<file path="config.mk">
export PLATFORM = asap7
export DESIGN_NAME = countdown_timer
export DESIGN_NICKNAME = d
export VERILOG_FILES = /design/src/rtl/countdown_pkg.sv /design/src/rtl/tick_prescaler.sv /design/src/rtl/countdown_timer.sv
export SDC_FILE = /design/constraint.sdc
export NUM_CORES = 1
export LEC_CHECK = 0
export ABC_AREA = 1
export BUFFER_PORTS_ARGS = -buffer_cell BUFx2_ASAP7_75t_R
export CAP_MARGIN = 20
export CORE_MARGIN = 1
export CORE_UTILIZATION = 45
export CORNER = BC
export DETAILED_ROUTE_END_ITERATION = 10
export PLACE_DENSITY_LB_ADDON = 0.25
export REMOVE_ABC_BUFFERS = 1
export SYNTH_ARGS = -nofsm -noshare
export SYNTH_HDL_FRONTEND = slang
export SYNTH_SLANG_ARGS = --single-unit
</file>
<file path="constraint.sdc">
# times in ps, capacitances in fF
create_clock -name clk -period 160 [get_ports clk]
set_clock_uncertainty 10 [all_clocks]
set_input_delay 16 -clock clk [delete_from_list [all_inputs] [get_ports clk]]
set_output_delay 16 -clock clk [all_outputs]
set_load 2 [all_outputs]
</file>
<file path="src/rtl/countdown_pkg.sv">
// countdown_pkg: shared state encoding and helpers for countdown_timer
package countdown_pkg;

    typedef enum logic [1:0] {IDLE, RUN, PAUSED} cd_state_t;

    function automatic logic is_busy(cd_state_t s);
        return s != IDLE;
    endfunction

    function automatic int cnt_width(int p);
        return (p > 1) ? $clog2(p) : 1;
    endfunction

endpackage

</file>
<file path="src/rtl/tick_prescaler.sv">
// tick_prescaler: divides enabled clk cycles down to one tick every PRESCALE cycles
module tick_prescaler
    import countdown_pkg::*;
#(
    parameter int PRESCALE = 4
) (
    input  logic clk,
    input  logic reset_n,
    input  logic en,
    input  logic clr,
    output logic tick
);

    localparam int CW = cnt_width(PRESCALE);
    localparam logic [CW-1:0] LAST = CW'(PRESCALE - 1);

    logic [CW-1:0] r_cnt;

    assign tick = en & ~clr & (r_cnt == LAST);

    // phase counter: cleared on demand, advances only while enabled, wraps on tick
    always_ff @(posedge clk or negedge reset_n) begin
        if (!reset_n)
            r_cnt <= '0;
        else if (clr)
            r_cnt <= '0;
        else if (en)
            r_cnt <= tick ? '0 : r_cnt + 1'b1;
    end

endmodule

</file>
<file path="src/rtl/countdown_timer.sv">
// countdown_timer: loadable prescaled down-counter with pause/abort, auto-reload and sticky irq
module countdown_timer
    import countdown_pkg::*;
#(
    parameter int WIDTH    = 8,
    parameter int PRESCALE = 4
) (
    input  logic             clk,
    input  logic             reset_n,
    input  logic [WIDTH-1:0] load_val,
    input  logic             start_valid,
    output logic             start_ready,
    input  logic             auto_reload,
    input  logic             pause,
    input  logic             abort,
    input  logic             irq_clr,
    output logic [WIDTH-1:0] count,
    output logic             busy,
    output logic             expired,
    output logic             irq
);

    if (PRESCALE < 1) begin : g_bad_prescale
        $error("countdown_timer: PRESCALE must be >= 1");
    end

    cd_state_t        r_state, w_state_nxt;
    logic [WIDTH-1:0] r_count, w_count_nxt;
    logic [WIDTH-1:0] r_reload;
    logic             r_auto;
    logic             r_expired;
    logic             r_irq;
    logic             w_busy;
    logic             w_accept;
    logic             w_zero_start;
    logic             w_en;
    logic             w_clr;
    logic             w_tick;
    logic             w_expire;
    logic             w_fire;

    assign w_busy       = is_busy(r_state);
    assign w_accept     = start_valid & ~w_busy;
    assign w_zero_start = w_accept & (load_val == '0);
    // PAUSED with pause low counts on the resume edge, so each paused edge costs exactly one cycle
    assign w_en         = w_busy & ~abort & ~pause;
    assign w_clr        = w_accept | (w_busy & abort);
    assign w_expire     = w_tick & (r_count == WIDTH'(1));
    assign w_fire       = w_expire | w_zero_start;

    tick_prescaler #(
        .PRESCALE(PRESCALE)
    ) u_prescaler (
        .clk    (clk),
        .reset_n(reset_n),
        .en     (w_en),
        .clr    (w_clr),
        .tick   (w_tick)
    );

    // state and count registers
    always_ff @(posedge clk or negedge reset_n) begin
        if (!reset_n) begin
            r_state <= IDLE;
            r_count <= '0;
        end else begin
            r_state <= w_state_nxt;
            r_count <= w_count_nxt;
        end
    end

    // next state and count: abort beats pause beats tick
    always_comb begin
        w_state_nxt = r_state;
        w_count_nxt = r_count;
        if (!w_busy) begin
            if (w_accept) begin
                w_state_nxt = w_zero_start ? IDLE : RUN;
                w_count_nxt = load_val;
            end
        end else if (abort) begin
            w_state_nxt = IDLE;
            w_count_nxt = '0;
        end else if (pause) begin
            w_state_nxt = PAUSED;
        end else begin
            w_state_nxt = (w_expire & ~r_auto) ? IDLE : RUN;
            if (w_tick)
                w_count_nxt = !w_expire ? r_count - 1'b1 : (r_auto ? r_reload : '0);
        end
    end

    // period and reload mode captured on a non-zero start
    always_ff @(posedge clk or negedge reset_n) begin
        if (!reset_n) begin
            r_reload <= '0;
            r_auto   <= 1'b0;
        end else if (w_accept & ~w_zero_start) begin
            r_reload <= load_val;
            r_auto   <= auto_reload;
        end
    end

    // expiry strobe and sticky irq, where a new expiry beats a clear
    always_ff @(posedge clk or negedge reset_n) begin
        if (!reset_n) begin
            r_expired <= 1'b0;
            r_irq     <= 1'b0;
        end else begin
            r_expired <= w_fire;
            r_irq     <= w_fire ? 1'b1 : (irq_clr ? 1'b0 : r_irq);
        end
    end

    assign start_ready = ~w_busy;
    assign busy        = w_busy;
    assign count       = r_count;
    assign expired     = r_expired;
    assign irq         = r_irq;

endmodule

</file>
==> results.py, run 1 <==
metrics = {
    "grt": {
        "grt_pass1_wl_um": 756,
        "grt_overflow": 0,
        "grt_pass1_vias": 1750,
        "grt_max_degree": 24,
        "grtUsageTotal_pct": 7.32,
    },
    "clock_tree": {
        "htreeDepth": 1,
        "insertion_delay_ps": 37,
        "cts_tree": "built",
        "cts_buffers": 3,
        "root_buffer": "BUFx2",
        "path_clk_slew_ps": 31,
        "cts_sinks": 23,
        "cts.path.max_buffers": 2,
    },
    "die": {
        "row_count": 25,
        "ios": 27,
        "die_y_um": 9.09,
        "die_area_um2": 82.6,
        "core_area_um2": 47.4,
        "initial_utilization_pct": 47.7,
        "die_width_um": 9.09,
    },
    "finish": {
        "ff_latch_area_um2": 8.72,
        "final_cell_mix": "BUFx2 (53), BUFx3 (33), DFFASRHQNx1 (23), TIEHIx1 (23), OAI21x1 (21)",
        "area_growth_pct": 47.0,
        "nets": 297,
        "fin_area_um2": 33.2,
        "layout_commonest_cell": "BUFx2",
        "multi_input_area_um2": 12.8,
        "fin_util_pct": 70.2,
        "fillers": 264,
        "diodes": 0,
        "drive_gt1_share_pct": 50.9,
    },
    "route": {
        "wl_per_cell_um": 1.35,
        "vias_per_cell": 5.30,
        "first_pass_iters": 3,
        "m2_length_um": 179,
        "drt-initial-drc-count": 13,
        "num_vias": 1754,
        "routed_wl_um": 446,
        "drc": 0,
        "ant_nets": 0,
        "m3_length_um": 219,
        "wl_m4_um": 35,
    },
    "worst_setup_path": {
        "crit_required_ps": 173,
        "crit_family": "flip-flops",
        "path_class": "reg2reg",
        "worstPathMaxFanout": 11,
        "worstRegToRegCells": 8,
        "arrival_ps": 190,
        "worstSetupEndpointType": "register",
        "r2r-start": "r_state[0]$_DFFE_PN0P_",
        "startpoint_type": "register",
        "max_stage_delay_ps": 49,
        "path_buf_inv": 3,
        "rr_endpoint": "count[0]$_DFFE_PN0P_",
        "crit_slowest_cell": "DFFASRHQNx1",
        "rrSetupSlack_ps": -17,
        "path_cells": "BUFx3, AND2x4, NAND2x1, INVx2, OAI21x1, BUFx6f, NOR2x1, AOI21x1",
    },
    "run_status": {
        "violations": "negative setup slack",
        "status": "finished, violations left",
    },
    "hold_path": {
        "hp-class": "in2reg",
        "min_to": "r_auto$_DFFE_PN0P_",
        "hp-start": "auto_reload",
        "holdPathStages": 5,
    },
    "sta": {
        "finalCritPeriodShare_pct": 110,
        "setup_viol": 21,
        "timing.setup.tns_ps": -227,
        "period_minus_slack_ps": 177,
        "rsz0062_at_grt": "yes",
        "slew_headroom_pct": 76.9,
        "max_freq_mhz": 5660,
        "worst_slew_pin_slew_ps": 74.0,
        "hold_viol_final": 0,
        "slew_violations": 0,
        "layout_setup_ws_ps": -16.7,
    },
    "synthesis": {
        "ys_seq_area_share_pct": 38.6,
        "synth-main-ff-cell": "DFFASRHQNx1",
        "yosys.area.top_type": "DFFASRHQNx1",
        "ys_warn_count": 1,
        "synth.distinct_cells": 27,
        "ys_seq_elements": 23,
        "synthTopCellsByArea": "DFFASRHQNx1 (39%), OAI21x1 (11%), NAND2x1 (8.1%), NOR2x1 (7.4%), AOI21x1 (6.2%)",
        "netlist_area_um2": 22.6,
        "async_reset_ff_share_pct": 100,
        "synthesis.instances": 168,
        "netlist.area_leader.share_pct": 38.6,
        "syn_area_per_cell_um2": 0.135,
    },
    "placement": {
        "gp_congestion": 0.508,
        "port_buffers": 26,
        "pre_cts_slack_ps": -17.1,
        "placed_cell_area_um2": 28.8,
        "hpwl_um": 336,
    },
    "pwr": {
        "peakVddDrop_uv": 9240,
        "power_density_nw_per_um2": 46800,
        "p_leak_uw": 0.0180,
    },
    "run": {
        "cap_violations": 0,
    },
}
[registers in the layout, indices dropped and copies added (netlist names)]
register           count
u_prescaler.r_cnt      2
r_reload               8
irq                    1
r_auto                 1
count                  8
expired                1
r_state                2
[through the flow]
step | std cells | power (uW) | hold WS (ps)
final | 331 | 1550 | 0.662
after global routing | 331 | 1600 | 0.637
after CTS | 326 | 1500 | 3.07
after detailed placement | 287 | 1300 | 14.0
after global placement | 287 | 1290 | 13.7
after floorplan | 186 | 1040 | -10.9
[power by group]
| part | total (uW) | internal, uW | switching, uW |
|---|---|---|---|
| logic | 1020 | 516 | 502 |
| clock network | 104 | 33.7 | 69.9 |
| registers | 432 | 346 | 85.8 |
[metal layers]
metal / vias up / share of wire (%) / global-route usage (%)
M7: - / 0 / 0
M6: 0 / 0 / 0
M5: 0 / 2.5 / 1.73
M4: 14 / 7.8 / 1.96
M3: 69 / 49 / 14.9
M2: 936 / 40 / 16.9
M1: 735 / - / -
[layout make-up]
cell class / count / share of cell area, %
clock buffer: 4 / 0.877
inverter: 27 / 3.90
multi-input combinational: 114 / 38.6
sequential: 23 / 26.2
tap: 50 / 4.39
tie: 23 / 3.03
timing repair buffer: 90 / 22.9
[logic make-up after synthesis]
family,Yosys count,synth area share (%)
xor gates and xnor gates,6,4.26
buffers and inverters,31,7.93
and+or+nand+nor,63,27.1
AOI/OAI and AO/OA,44,21.9
DFF,23,38.6
other,1,0.193
[how the worst max path moves through the flow]
stage                      startpoint                    to  slack [ps]  cells after the start
2_1_floorplan  r_state[1]$_DFFE_PN0P_  count[0]$_DFFE_PN0P_         -60                      5
3_3_place_gp     count[0]$_DFFE_PN0P_  count[7]$_DFFE_PN0P_         -14                      6
3_5_place_dp     count[0]$_DFFE_PN0P_  count[7]$_DFFE_PN0P_         -17                      6
4_1_cts        r_state[0]$_DFFE_PN0P_  count[4]$_DFFE_PN0P_         -16                      8
5_1_grt        r_state[0]$_DFFE_PN0P_  count[0]$_DFFE_PN0P_         -21                      8
6_report       r_state[0]$_DFFE_PN0P_  count[0]$_DFFE_PN0P_         -17                      8
[worst reg2reg max path: cells and delay by family, from the launching register on]
kind                   cells  stage delay (ps)
and+or+nand+nor            3               38
buffers and inverters      3               43
AOI/OAI and AO/OA          2               23
DFF                        1               49
[what timing repair did]
item,CTS,global route
pin swaps,7,3
endpoints found under the setup margin,23,29
hold endpoints to repair,40,0
cloned,2,0
gates resized for setup,14,9
setup buffers,7,5
hold buffers,26,0
[synth_stat cells, types with 3 or more instances]
| library cell | n |
|---|---|
| INVx1 | 24 |
| AOI21x1 | 12 |
| OA21x2 | 10 |
| XOR2x2 | 5 |
| OR2x2 | 3 |
| AND2x2 | 7 |
| NAND2x1 | 21 |
| NOR2x1 | 19 |
| OAI21x1 | 21 |
| DFFASRHQNx1 | 23 |
| INVx2 | 3 |
| OR4x1 | 3 |
Power figures use the tool's default switching activity.
==> run 2: changes to the inputs <==
Settings changed: BUFFER_PORTS_ARGS -buffer_cell BUFx2_ASAP7_75t_R to default, DONT_BUFFER_PORTS from default to 1, SYNTH_HIERARCHICAL from default to 1, SYNTH_MINIMUM_KEEP_SIZE from default to 0.
==> run 2 against run 1 <==
Net effect: the flow finishes with violations (negative hold slack, negative setup slack); count of clock-buffer cells in the layout is the same; die area grew 3.3%; utilization shrank 5.9 points; sequential cell count is the same; power grew 1.4%; routed wire length grew 13%; global-route usage grew 0.23 points; clock power grew 32%; worst setup slack lost 28 ps.
==> results.py, run 2 <==
metrics = {
    "synthesis": {
        "synth-main-ff-cell": "DFFASRHQNx1",
        "ys_warn_count": 33,
        "netlist.area_leader.share_pct": 37.0,
        "ys_top_cells_by_count": "NAND2x1 (27), DFFASRHQNx1 (23), INVx1 (21), AOI21x1 (17), NOR2x1 (16)",
        "yosys.area.top_type": "DFFASRHQNx1",
        "async_reset_ff_share_pct": 100,
        "netlist_area_um2": 23.6,
        "synthTopCellsByArea": "DFFASRHQNx1 (37%), NAND2x1 (10%), AOI21x1 (8.4%), OAI21x1 (6.4%), NOR2x1 (5.9%)",
        "synthesis.instances": 178,
        "ys_seq_elements": 23,
        "syn_area_per_cell_um2": 0.132,
        "synth.distinct_cells": 27,
        "synth_most_common_cell": "NAND2x1",
        "ys_seq_area_share_pct": 37.0,
    },
    "worst_setup_path": {
        "crit_required_ps": 186,
        "worstSetupEndpointType": "register",
        "worstPathMaxFanout": 8,
        "arrival_ps": 231,
        "path_class": "reg2reg",
        "startpoint_type": "register",
        "startpoint": "r_state[1]$_DFFE_PN0P_",
        "r2r-start": "r_state[1]$_DFFE_PN0P_",
    },
    "sta": {
        "worst_slew_pin_slew_ps": 74.8,
        "hold_viol_final": 3,
        "hold_ws_ps": -0.404,
        "finalCritPeriodShare_pct": 128,
        "layout_setup_ws_ps": -44.7,
        "period_minus_slack_ps": 205,
        "slew_violations": 0,
        "slew_headroom_pct": 76.6,
        "rsz0062_at_grt": "yes",
        "setup_viol": 24,
        "max_freq_mhz": 4880,
    },
    "grt": {
        "grt_pass1_wl_um": 844,
        "grt_overflow": 0,
        "grt_max_degree": 24,
        "grtUsageTotal_pct": 7.54,
        "grt_pass1_vias": 1808,
    },
    "die": {
        "core_area_um2": 50.4,
        "die_width_um": 9.24,
        "row_count": 26,
        "ios": 27,
        "die_y_um": 9.24,
        "die_area_um2": 85.3,
        "initial_utilization_pct": 46.7,
    },
    "clock_tree": {
        "cts_hold_buf": 36,
        "path_clk_slew_ps": 30,
        "insertion_delay_ps": 36,
        "cts_tree": "built",
        "cts.path.max_buffers": 2,
        "htreeDepth": 1,
        "root_buffer": "BUFx2",
        "cts_sinks": 23,
        "cts_buffers": 3,
    },
    "run": {
        "cap_violations": 0,
    },
    "route": {
        "vias_per_cell": 5.69,
        "first_pass_iters": 2,
        "num_vias": 1833,
        "m2_length_um": 188,
        "drc": 0,
        "m3_length_um": 274,
        "wl_per_cell_um": 1.57,
        "ant_nets": 0,
        "drt-initial-drc-count": 37,
        "wl_m4_um": 29,
        "routed_wl_um": 506,
    },
    "placement": {
        "gp_congestion": 0.546,
        "hpwl_um": 371,
        "port_buffers": 0,
        "dp.cells": 275,
    },
    "run_status": {
        "status": "finished, violations left",
        "violations": "negative hold slack, negative setup slack",
    },
    "finish": {
        "diodes": 0,
        "final_cell_mix": "BUFx2 (39), BUFx3 (29), NAND2x1 (27)",
        "multi_input_area_um2": 13.3,
        "layout_commonest_cell": "BUFx2",
        "nets": 286,
        "stdcell_count": 322,
        "fillers": 270,
        "area_growth_pct": 37.4,
        "drive_gt1_share_pct": 41.5,
        "ff_latch_area_um2": 8.72,
    },
    "pwr": {
        "peakVddDrop_uv": 10500,
        "p_leak_uw": 0.0180,
        "power_density_nw_per_um2": 48700,
    },
    "hold_path": {
        "hp-class": "in2reg",
        "hp-start": "abort",
    },
}
-- run 2: final cells by class --
class	count	share of cell area, %
clock buffers	4	1.40
inverters	24	3.78
multi-input cells	124	41.1
flip-flops and latches	23	26.9
well taps	52	4.68
tie cells	23	3.11
repair buffers	71	18.9
repair inverters	1	0.180
-- run 2: metal layers --
layer / part of all wire [%] / global-route usage [%] / vias to the layer above
M1: - / - / 726
M2: 37 / 16.1 / 1004
M3: 54 / 16.9 / 85
M4: 5.7 / 1.57 / 18
M5: 2.6 / 1.54 / 0
M6: 0 / 0 / 0
M7: 0 / 0 / -
-- run 2: where the power goes --
group	internal (uW)	total, uW	switching, uW
clock network	68.1	137	68.6
logic	502	1050	546
registers	332	392	59.7
total	902	1580	674
-- run 2: worst max-delay path: stages (launching register included) --
cell         delay [ps]
DFFASRHQNx1          49
BUFx3                18
AND3x4               20
NOR2x1               11
NOR3x1               15
BUFx3                18
NAND3x2              23
NOR2x1               17
OAI21x1              12
AOI21x1               7
-- run 2: final timing paths --
kind / slack [ps] / endpoint / cells after the start
max: -45 / count[7]$_DFFE_PN0P_ / 9
min: -0.4 / count[5]$_DFFE_PN0P_ / 4
max reg2reg: -45 / count[7]$_DFFE_PN0P_ / 9
min reg2reg: 39 / r_reload[4]$_DFFE_PN0P_ / 2
max in group asynchronous: 121 / r_state[1]$_DFFE_PN0P_ / 3
min in group asynchronous: 0.7 / count[6]$_DFFE_PN0P_ / 3
-- run 2: metrics by stage --
step                area [um^2]  total power (uW)  worst slack (ps)  TNS (ps)  util, %
floorplan                  24.0              1110              -105     -1121        -
global placement           28.2              1330             -41.4      -401     55.8
detailed placement         28.2              1340             -44.7      -448     55.8
CTS                        31.9              1530             -42.3      -493     63.2
global route               32.4              1630             -51.1      -668     64.2
finish                     32.4              1580             -44.7      -551     64.2
-- run 2: cells by family after synthesis --
group	Yosys count	synth area share (%)
buffers and inverters	29	6.93
AO/OA/AOI/OAI	39	18.4
XOR/XNOR	7	4.76
other	2	0.371
AND/OR/NAND/NOR	78	32.5
flip-flops	23	37.0
-- run 2: what timing repair did --
item	in CTS	in global routing
endpoints found under the hold margin	44	2
endpoints found under the setup margin	21	22
resized for setup	10	7
setup buffers	3	2
gates cloned	2	1
pin swaps	6	4
==> run 3: changes to the inputs <==
Clock period 160 ps to 210 ps, I/O delays scaled along.
==> run 3 against run 2 <==
Net effect: the run now ends clean; hold slack better by 0.78 ps; fmax is 0.80% lower; sequential power is 20% lower; critical endpoint is now count[5]$_DFFE_PN0P_; largest cell class unchanged; design area is 7.1% lower; via count is 7.7% lower; critical path depth is 1 higher; count of clock-buffer cells in the layout stayed put; first-iteration DRC count is 51% lower; combinational power is 35% lower; sequential share of layout area is 2.0 points higher.
==> results.py, run 3 (synthesis results as in run 2) <==
metrics = {
    "route": {
        "vias_per_cell": 5.64,
        "num_vias": 1691,
        "first_pass_iters": 2,
        "wl_per_cell_um": 1.61,
        "ant_nets": 0,
        "drt-initial-drc-count": 18,
        "drc": 0,
        "routed_wl_um": 484,
    },
    "die": {
        "die_area_um2": 85.3,
        "row_count": 26,
        "die_width_um": 9.24,
        "initial_utilization_pct": 46.7,
        "ios": 27,
        "die_y_um": 9.24,
        "core_area_um2": 50.4,
    },
    "clock_tree": {
        "cts.path.max_buffers": 2,
        "path_clk_slew_ps": 30,
        "cts_buffers": 3,
        "root_buffer": "BUFx2",
        "cts_tree": "built",
        "htreeDepth": 1,
        "cts_sinks": 23,
        "insertion_delay_ps": 38,
    },
    "grt": {
        "grtUsageTotal_pct": 7.29,
        "grt_max_degree": 24,
        "grt_pass1_wl_um": 792,
        "grt_overflow": 0,
        "grt_pass1_vias": 1652,
    },
    "finish": {
        "multi_input_area_um2": 13.3,
        "ff_latch_area_um2": 8.72,
        "nets": 264,
        "drive_gt1_share_pct": 35.1,
        "fin_util_pct": 59.7,
        "area_growth_pct": 27.7,
        "fillers": 287,
        "final_cell_mix": "BUFx2 (39), NAND2x1 (27), DFFASRHQNx1 (23), TIEHIx1 (23), INVx1 (21)",
        "layout_commonest_cell": "BUFx2",
        "diodes": 0,
    },
    "worst_setup_path": {
        "cpMostUsedCell": "AND2x4",
        "crit_family": "simple AND/OR/NAND/NOR gates",
        "path_buf_inv": 1,
        "worstPathMaxFanout": 8,
        "crit_slowest_cell": "DFFASRHQNx1",
        "worstRegToRegCells": 10,
        "rrSetupSlack_ps": 4,
        "rr_endpoint": "count[5]$_DFFE_PN0P_",
        "startpoint_type": "register",
        "path_cells": "AND2x4, NOR2x2, AND2x4, NAND2x2, NOR3x1, BUFx3, NAND3x2, NOR2x1, OAI21x1, AOI21x1",
        "worstSetupEndpointType": "register",
        "crit_required_ps": 234,
        "path_class": "reg2reg",
        "r2r-start": "r_state[1]$_DFFE_PN0P_",
        "arrival_ps": 231,
        "max_stage_delay_ps": 49,
    },
    "pwr": {
        "pwr-share-seq_pct": 28.5,
        "p_leak_uw": 0.0157,
        "switching_share_pct": 44.2,
        "peakVddDrop_uv": 6830,
        "power_density_nw_per_um2": 36700,
        "p_switching_uw": 488,
        "power_frac_clock_pct": 9.5,
        "power.internal_uw": 615,
        "p_comb_share_pct": 62.0,
    },
    "placement": {
        "hpwl_um": 344,
        "pre_cts_slack_ps": -0.260,
        "gp_congestion": 0.520,
        "port_buffers": 0,
    },
    "run_status": {
        "status": "finished clean",
    },
    "sta": {
        "hold_viol_final": 0,
        "period_minus_slack_ps": 206,
        "slew_headroom_pct": 76.3,
        "setup_viol": 0,
        "slew_violations": 0,
        "finalCritPeriodShare_pct": 98.3,
        "worst_slew_pin_slew_ps": 75.9,
        "max_freq_mhz": 4850,
        "layout_setup_ws_ps": 3.61,
        "rsz0062_at_grt": "yes",
    },
    "hold_path": {
        "hp-start": "abort",
        "hp-class": "in2reg",
        "holdPathStages": 5,
        "min_to": "u_prescaler/r_cnt[1]$_DFFE_PN0P_",
    },
    "run": {
        "cap_violations": 0,
    },
}
run 3: cell type report:
class	instances	share of cell area, %
Multi-Input combinational cell	124	44.2
Inverter	24	3.78
Tie cell	23	3.34
Tap cell	52	5.04
Clock buffer	4	1.50
Sequential cell	23	29.0
Timing Repair Buffer	50	13.2
run 3: timing repair:
action,CTS,global route
setup buffers,2,2
hold buffers,32,4
cloned,1,0
pin swaps,0,3
hold endpoints to repair,44,4
endpoints found under the setup margin,8,8
gates resized for setup,2,3
run 3: worst max-delay path by stage:
stage | from | end | slack (ps) | cells after the start
floorplan | r_state[1]$_DFFE_PN0P_ | count[0]$_DFFE_PN0P_ | -55 | 9
global placement | r_state[1]$_DFFE_PN0P_ | count[7]$_DFFE_PN0P_ | 0.6 | 10
detailed placement | r_state[1]$_DFFE_PN0P_ | count[7]$_DFFE_PN0P_ | -0.3 | 10
CTS | r_state[1]$_DFFE_PN0P_ | count[5]$_DFFE_PN0P_ | 2 | 10
global route | r_state[1]$_DFFE_PN0P_ | count[5]$_DFFE_PN0P_ | -1 | 10
finish | r_state[1]$_DFFE_PN0P_ | count[5]$_DFFE_PN0P_ | 4 | 10
run 3: power by group through the flow:
stage	Clock, uW	Sequential (uW)	Combinational [uW]
detailed placement	0	322	605
global placement	0	320	597
CTS	107	315	671
global route	110	320	717
finish	105	315	684
floorplan	0	322	520
run 3: worst min-delay path, stage by stage:
cell and delay [ps]:
NOR2x2 7, NOR2x1 11, INVx1 10, OAI21x1 7
NOR2x2 6
run 3: metal layers:
metal | global-route usage, % | wire, um
M7 | 0 | 0
M6 | 0 | 0
M5 | 1.99 | 18
M4 | 2.38 | 36
M3 | 14.8 | 240
M2 | 16.1 | 189
run 3: through the flow:
stage | total power (uW) | instance area (um^2) | cells | setup TNS, ps | hold WS (ps)
6_report | 1100 | 30.1 | 300 | 0 | 0.379
5_1_grt | 1150 | 30.1 | 300 | -2.21 | 1.44
4_1_cts | 1090 | 29.4 | 294 | 0 | 0.0473
3_5_place_dp | 926 | 26.3 | 255 | -0.485 | -5.29
3_3_place_gp | 917 | 26.3 | 255 | 0 | -5.24
2_1_floorplan | 842 | 24.0 | 194 | -518 | -5.90
